--- config.mk ---
export PLATFORM = asap7
export DESIGN_NAME = multicycle_cpu
export DESIGN_NICKNAME = d
export VERILOG_FILES = /design/src/rtl/multicycle_cpu.sv
export SDC_FILE = /design/constraint.sdc
export NUM_CORES = 2
export LEC_CHECK = 0
export ABC_CLOCK_PERIOD_IN_PS = 945
export BUFFER_PORTS_ARGS = -buffer_cell BUFx2_ASAP7_75t_R
export CAP_MARGIN = 20
export CORE_ASPECT_RATIO = 0.5
export CORE_MARGIN = 1
export CORE_UTILIZATION = 40
export CORNER = TC
export DETAILED_ROUTE_END_ITERATION = 12
export GPL_TIMING_DRIVEN = 0
export PLACE_DENSITY = 0.56
export SLEW_MARGIN = 0
export SYNTH_ARGS = -nofsm -noshare
export SYNTH_HDL_FRONTEND = slang
export SYNTH_SLANG_ARGS = --single-unit
--- constraint.sdc ---
# times in ps, capacitances in fF
create_clock -name clk -period 945 [get_ports clk]
set_clock_uncertainty 15 [all_clocks]
set_input_delay 141.75 -clock clk [delete_from_list [all_inputs] [get_ports clk]]
set_output_delay 141.75 -clock clk [all_outputs]
set_load 1 [all_outputs]
--- src/rtl/multicycle_cpu.sv ---
// multicycle_cpu
//   Multicycle ARM-subset core with a single unified memory port. Instructions
//   and data share one req/ready handshake, so any access may stall for any
//   number of wait states. Internal 16x32 register file, NZCV flags and an
//   FSM controller that drives every memory-side output from a register.
//
// Parameters
//   ADDR_W    byte-address width of the PC and mem_addr
//   RESET_PC  PC value loaded on reset
//
// Ports
//   clk           in   rising-edge clock
//   rst           in   asynchronous active-low reset
//   mem_req       out  memory transaction request
//   mem_we        out  1 = write, 0 = read (meaningful while mem_req)
//   mem_addr      out  word-aligned byte address
//   mem_wdata     out  store data
//   mem_rdata     in   read data, valid with mem_ready
//   mem_ready     in   transaction completes on an edge with mem_req & mem_ready
//   halted        out  core parked in HALT
//   perf_cycles   out  cycles since reset         (MCPU_PERF_EN only)
//   perf_retired  out  instructions retired       (MCPU_PERF_EN only)
//
// Build option
//   MCPU_PERF_EN  adds the two performance counters and their ports.

module multicycle_cpu #(
    parameter int                ADDR_W   = 13,
    parameter logic [ADDR_W-1:0] RESET_PC = '0
) (
    input  logic              clk,
    input  logic              rst,
    output logic              mem_req,
    output logic              mem_we,
    output logic [ADDR_W-1:0] mem_addr,
    output logic [31:0]       mem_wdata,
    input  logic [31:0]       mem_rdata,
    input  logic              mem_ready,
    output logic              halted
`ifdef MCPU_PERF_EN
    ,
    output logic [31:0]       perf_cycles,
    output logic [31:0]       perf_retired
`endif
);

    typedef enum logic [3:0] {
        S_FETCH, S_DECODE, S_EXEC, S_ALUWB, S_MEMADDR,
        S_MEMREAD, S_MEMWB, S_MEMWRITE, S_BRANCH, S_HALT
    } state_t;

    localparam logic [3:0]        CMD_AND = 4'b0000;
    localparam logic [3:0]        CMD_SUB = 4'b0010;
    localparam logic [3:0]        CMD_ADD = 4'b0100;
    localparam logic [3:0]        CMD_CMP = 4'b1010;
    localparam logic [3:0]        CMD_ORR = 4'b1100;
    localparam logic [ADDR_W-1:0] ADDR_ALIGN = ~ADDR_W'(3);

    state_t            state;
    logic [ADDR_W-1:0] pc;
    logic [31:0]       ir;
    logic [31:0]       regs [16];
    logic [31:0]       opa, opb, rdval, result;
    logic              flag_n, flag_z, flag_c, flag_v;

    // Instruction fields, always taken from the latched instruction register
    logic [3:0]  cond, cmd, rn, rd, rm;
    logic [1:0]  op;
    logic        i_bit, s_bit, u_bit, l_bit, is_halt;
    logic [7:0]  imm8;
    logic [11:0] imm12;

    assign cond    = ir[31:28];
    assign op      = ir[27:26];
    assign i_bit   = ir[25];
    assign cmd     = ir[24:21];
    assign u_bit   = ir[23];
    assign s_bit   = ir[20];
    assign l_bit   = ir[20];
    assign rn      = ir[19:16];
    assign rd      = ir[15:12];
    assign rm      = ir[3:0];
    assign imm8    = ir[7:0];
    assign imm12   = ir[11:0];
    assign is_halt = (ir == 32'hFFFF_FFFF);

    // pc already points past the instruction during DECODE, so R15 reads as
    // instruction address + 8 by adding one more word.
    logic [31:0] r15val, rn_val, rm_val, rd_val;
    assign r15val = 32'(pc) + 32'd4;
    assign rn_val = (rn == 4'd15) ? r15val : regs[rn];
    assign rm_val = (rm == 4'd15) ? r15val : regs[rm];
    assign rd_val = (rd == 4'd15) ? r15val : regs[rd];

    // Address arithmetic wraps at ADDR_W bits and is always word aligned
    logic [ADDR_W-1:0] mem_ea, br_target, wb_target;
    assign mem_ea    = ADDR_W'(u_bit ? opa + 32'(imm12) : opa - 32'(imm12)) & ADDR_ALIGN;
    assign br_target = ADDR_W'(r15val + {{6{ir[23]}}, ir[23:0], 2'b00}) & ADDR_ALIGN;
    assign wb_target = ADDR_W'(result) & ADDR_ALIGN;

    // Condition check against the current flags; the 1111 code (other than
    // the HALT word) executes unconditionally like AL.
    logic cond_pass;
    always_comb begin
        cond_pass = 1'b1;
        case (cond)
            4'h0: cond_pass = flag_z;
            4'h1: cond_pass = !flag_z;
            4'h2: cond_pass = flag_c;
            4'h3: cond_pass = !flag_c;
            4'h4: cond_pass = flag_n;
            4'h5: cond_pass = !flag_n;
            4'h6: cond_pass = flag_v;
            4'h7: cond_pass = !flag_v;
            4'h8: cond_pass = flag_c && !flag_z;
            4'h9: cond_pass = !flag_c || flag_z;
            4'hA: cond_pass = (flag_n == flag_v);
            4'hB: cond_pass = (flag_n != flag_v);
            4'hC: cond_pass = !flag_z && (flag_n == flag_v);
            4'hD: cond_pass = flag_z || (flag_n != flag_v);
            default: cond_pass = 1'b1;
        endcase
    end

    // ALU: subtraction carry is "no borrow"; logical ops leave C and V alone.
    // Unlisted commands pass operand 2 through like a move.
    logic [32:0] sum, diff;
    logic [31:0] alu_res;
    logic        alu_c, alu_v;
    assign sum  = {1'b0, opa} + {1'b0, opb};
    assign diff = {1'b0, opa} - {1'b0, opb};
    always_comb begin
        alu_res = opb;
        alu_c   = flag_c;
        alu_v   = flag_v;
        case (cmd)
            CMD_AND: alu_res = opa & opb;
            CMD_ORR: alu_res = opa | opb;
            CMD_ADD: begin
                alu_res = sum[31:0];
                alu_c   = sum[32];
                alu_v   = (opa[31] == opb[31]) && (sum[31] != opa[31]);
            end
            CMD_SUB, CMD_CMP: begin
                alu_res = diff[31:0];
                alu_c   = !diff[32];
                alu_v   = (opa[31] != opb[31]) && (diff[31] != opa[31]);
            end
            default: ;
        endcase
    end

    // Controller. Every transition back to FETCH raises the next fetch request
    // in the same edge so no idle cycle appears between instructions. The only
    // FETCH visit with mem_req low is the first one after reset.
    always_ff @(posedge clk or negedge rst) begin
        if (!rst) begin
            state     <= S_FETCH;
            pc        <= RESET_PC;
            ir        <= '0;
            opa       <= '0;
            opb       <= '0;
            rdval     <= '0;
            result    <= '0;
            flag_n    <= 1'b0;
            flag_z    <= 1'b0;
            flag_c    <= 1'b0;
            flag_v    <= 1'b0;
            mem_req   <= 1'b0;
            mem_we    <= 1'b0;
            mem_addr  <= RESET_PC;
            mem_wdata <= '0;
            halted    <= 1'b0;
            for (int i = 0; i < 16; i++) regs[i] <= '0;
        end else begin
            unique case (state)
                S_FETCH: begin
                    if (!mem_req) begin
                        mem_req  <= 1'b1;
                        mem_we   <= 1'b0;
                        mem_addr <= pc;
                    end else if (mem_ready) begin
                        ir      <= mem_rdata;
                        pc      <= pc + ADDR_W'(4);
                        mem_req <= 1'b0;
                        state   <= S_DECODE;
                    end
                end
                S_DECODE: begin
                    opa   <= rn_val;
                    opb   <= i_bit ? {24'b0, imm8} : rm_val;
                    rdval <= rd_val;
                    if (is_halt) begin
                        halted <= 1'b1;
                        state  <= S_HALT;
                    end else if (!cond_pass || op == 2'b11) begin
                        mem_req  <= 1'b1;
                        mem_addr <= pc;
                        state    <= S_FETCH;
                    end else begin
                        case (op)
                            2'b00:   state <= S_EXEC;
                            2'b01:   state <= S_MEMADDR;
                            default: state <= S_BRANCH;
                        endcase
                    end
                end
                S_EXEC: begin
                    result <= alu_res;
                    if (s_bit || cmd == CMD_CMP) begin
                        flag_n <= alu_res[31];
                        flag_z <= (alu_res == 32'd0);
                        flag_c <= alu_c;
                        flag_v <= alu_v;
                    end
                    if (cmd == CMD_CMP) begin
                        mem_req  <= 1'b1;
                        mem_addr <= pc;
                        state    <= S_FETCH;
                    end else begin
                        state <= S_ALUWB;
                    end
                end
                S_ALUWB, S_MEMWB: begin
                    mem_req <= 1'b1;
                    state   <= S_FETCH;
                    if (rd == 4'd15) begin
                        pc       <= wb_target;
                        mem_addr <= wb_target;
                    end else begin
                        regs[rd] <= result;
                        mem_addr <= pc;
                    end
                end
                S_MEMADDR: begin
                    mem_req  <= 1'b1;
                    mem_we   <= !l_bit;
                    mem_addr <= mem_ea;
                    if (!l_bit) mem_wdata <= rdval;
                    state    <= l_bit ? S_MEMREAD : S_MEMWRITE;
                end
                S_MEMREAD: begin
                    if (mem_ready) begin
                        result  <= mem_rdata;
                        mem_req <= 1'b0;
                        state   <= S_MEMWB;
                    end
                end
                S_MEMWRITE: begin
                    if (mem_ready) begin
                        mem_we   <= 1'b0;
                        mem_addr <= pc;
                        state    <= S_FETCH;
                    end
                end
                S_BRANCH: begin
                    pc       <= br_target;
                    mem_req  <= 1'b1;
                    mem_addr <= br_target;
                    state    <= S_FETCH;
                end
                S_HALT: ;
            endcase
        end
    end

`ifdef MCPU_PERF_EN
    // An instruction retires on the edge that sends the FSM back to FETCH.
    // The cycle counter freezes on the edge that recognises HALT.
    logic retire, halt_now;
    assign halt_now = (state == S_DECODE) && is_halt;
    assign retire   = ((state == S_DECODE) && !is_halt && (!cond_pass || op == 2'b11)) ||
                      ((state == S_EXEC) && cmd == CMD_CMP) ||
                      (state == S_ALUWB) || (state == S_MEMWB) || (state == S_BRANCH) ||
                      ((state == S_MEMWRITE) && mem_ready);

    always_ff @(posedge clk or negedge rst) begin
        if (!rst) begin
            perf_cycles  <= '0;
            perf_retired <= '0;
        end else begin
            if (state != S_HALT && !halt_now) perf_cycles <= perf_cycles + 32'd1;
            if (retire) perf_retired <= perf_retired + 32'd1;
        end
    end
`endif

endmodule

==> results.md <==
- DRC violations left: 0
- CTS HTree Levels: 2
- Area growth syn-to-layout: 9.152%
- Io pins: 83
- Max Cap Viol: 0
- Clk Latency, worst-skew pair: 99 ps
- IO Port Bufs: 82
- Crit Reg-Reg Startpoint: ir[0]$_DFFE_PN0P_
- Die Ht: 33.36 um
- Mapped Cells: 6238
- Yosys warnings: 1
- Wire length on M2: 12.11 mm
- Share of cells above drive strength 1: 36.33%
- Vias in the first global route: 55990
- Min Clock Period, post-route: 851.0 ps
- Total gr overflow: 0
- Total Wirelength: 38.06 mm
- Final Cycle Share: 90.05%
- Final setup violation count: 0
- Top cells by area, synth: DFFASRHQNx1 34%, NAND2x1 13%, OA211x2 11%, OA21x2 8.2%, BUFx2 5.2%
- Rows: 115
- Highest clock rate: 1175 MHz
- Worst EP required: 1000 ps
- Status: finished, final reports clean
- Sequential area share after synthesis: 34.16%
- Mapped cell area: 786.9 sq um
- Diodes inserted: 0
- Synth area leader: DFFASRHQNx1
- Pwr/cell area: 1588 mW/mm^2
- Clock sinks: 709
- Mapped Avg Cell Area: 0.1261 sq um
- Ys async rst share: 100.0%
- Drt pass-1 iters: 5
- Wirelength per Cell: 5.107 um
- Largest net degree at the start of global routing: 86
- Nets: 7122
- Leak: 882.2 nW
- Worst Slack Setup Final: 94.04 ps
- Clk root buf: BUFx16f
- TritonCTS Buffers: 40
- Max-slew headroom: 21.38%
- Pre-CTS setup slack: 115.9 ps
- Share of the synthesized area in the top cell type: 34.16%
- Worst Path Max Fanout: 10
- Vias: 74600
- HP Class: input port to asynchronous set/reset pin
- Wire length on M4: 9.059 mm
- Deepest clock path buffer count: 3
- Worst-path clk slew: 19 ps
- Worst setup EP type: flip-flop
- Commonest non-fill, non-tap cell in the layout: NAND2x1
- Arr. time, crit path: 906 ps
- RSZ-0062 raised after global routing: false
- Initial DRC count: 2554
- Commonest register cell after synthesis: DFFASRHQNx1
- DIE AREA: 0.002159 sq mm
- First-pass GRT wire length: 48.17 mm
- Peak VDD IR: 1.451 mV
- Hold Fails Final Rpt: 0
- GRT Util Overall: 20.15%
- Post-route antenna net violation count: 0
- Setup crit start: ir[0]$_DFFE_PN0P_
- Seq cells post-synth: 709
- Most frequent cells in the layout: 1184 x NAND2x1, 748 x OA211x2, 709 x DFFASRHQNx1, 709 x TIEHIx1, 650 x BUFx2
- Die X: 64.72 um
- Critical path type: flip-flop to flip-flop
- Post-cts sizing count: 0
- Element type at the critical path start: flip-flop
- Routability-driven placement congestion ratio: 0.7235
- CTS tree: built
- Least-Margin Pin Slew: 251.6 ps
- Fin. max-slew vios: 0
- Fillers: 10790
- Post-CTS Hold Buffers: 0
- Post-DP HPWL: 29.36 mm
- Dpl cell area: 838.0 sq um
- Final Cell Area: 858.9 sq um
- Initial core utilization: 40.42%
- Via density per instance: 10.01
- Synth unique cells: 48
- Core area: 0.001947 sq mm
- M3 WL: 14.95 mm
- Post-CTS Setup Bufs: 0
==> worst paths after layout <==
check	slack, ps	to	depth (start not counted)
setup / recovery	94	mem_addr[12]$_DFFE_PN0P_	19
hold / removal	36	regs[375]$_DFFE_PN0P_	1
setup reg to reg	94	mem_addr[12]$_DFFE_PN0P_	19
hold reg to reg	41	mem_addr[0]$_DFFE_PN0P_	1
max in group asynchronous	422	opb[8]$_DFFE_PN0P_	6
min in group clk	41	mem_addr[0]$_DFFE_PN0P_	1
==> state kept, by name (all words and copies together), names as in the netlist <==
name and cells:
opa 32, rdval 32, flag_n 1, result 32
regs 480, halted 1, flag_z 1, opb 32
flag_c 1, mem_req 1, flag_v 1, pc 13
mem_we 1, mem_addr 13, mem_wdata 32, ir 32
state 4
==> cells by family (layout without fill, tap and decap cells) <==
family / count (synthesis) / count (layout) / synth area share, %
AOI/OAI and AO/OA: 2193 / 2193 / 31.08
and+or+nand+nor: 2067 / 2067 / 23.24
buffers and inverters: 1105 / 1264 / 8.359
DFF: 709 / 709 / 34.16
xor gates and xnor gates: 99 / 99 / 2.027
adders and majority gates: 64 / 64 / 1.141
other: 1 / 709 / 0.005559
==> power breakdown <==
| group | total [mW] | switching [mW] | internal [mW] |
|---|---|---|---|
| Sequential | 0.500 | 0 | 0.500 |
| Clock | 0.814 | 0.354 | 0.460 |
| Combinational | 0.0502 | 0.0424 | 0.00708 |
==> worst max-delay path, stage by stage (launching register included) <==
cell	delay, ps
DFFASRHQNx1	55
BUFx2	36
INVx1	54
BUFx2	67
BUFx2	62
NAND2x1	37
FAx1	34
FAx1	56
FAx1	44
INVx1	41
AO211x2	36
AO221x1	28
AOI221x1	27
MAJx2	39
AO221x1	31
OA211x2	39
XNOR2x1	23
OA22x2	29
OA211x2	39
AOI22x1	15
==> synthesized netlist by cell type (all sizes together), types with 23 or more instances <==
| cell | n |
|---|---|
| OR2 | 75 |
| OAI21 | 68 |
| AND2 | 187 |
| AO22 | 34 |
| AO32 | 40 |
| DFFASRHQN | 709 |
| AO21 | 371 |
| XOR2 | 23 |
| AND3 | 110 |
| OA211 | 748 |
| NOR2 | 114 |
| AND4 | 32 |
| XNOR2 | 76 |
| OA21 | 635 |
| OR3 | 315 |
| BUF | 578 |
| OR4 | 26 |
| NAND2 | 1185 |
| AO221 | 53 |
| INV | 527 |
| AOI21 | 114 |
| OAI22 | 37 |
| MAJ | 56 |
==> cell type report <==
class	instances	area, sq um	area share [%]
well taps	347	10.12	1.178
flip-flops and latches	709	268.8	31.29
inverters	527	23.07	2.686
plain buffers	578	42.70	4.972
repair buffers	91	10.02	1.166
multi-input cells	4423	452.3	52.66
tie cells	709	31.01	3.611
clock inverters	16	1.895	0.2207
clock buffers	52	19.01	2.214
==> stage by stage <==
stage,cells,hold WS (ps),TNS (ps),utilization (%),power (mW)
finish,7452,36.19,0,44.12,1.364
global route,7452,28.41,0,44.12,1.389
CTS,7452,25.77,0,44.12,1.357
detailed placement,7384,41.64,0,43.05,0.5629
global placement,7375,41.54,-416290,42.84,0.5606
floorplan,6946,38.88,0,-,0.5347
==> metal layers <==
metal,share of wire (%),global-route usage (%)
M4,24,18.38
M7,0.063,0.1082
M2,32,43.74
M3,39,33.06
M5,2.6,2.993
M6,2.5,4.113
Note: power is estimated with default switching activity, not from simulation.
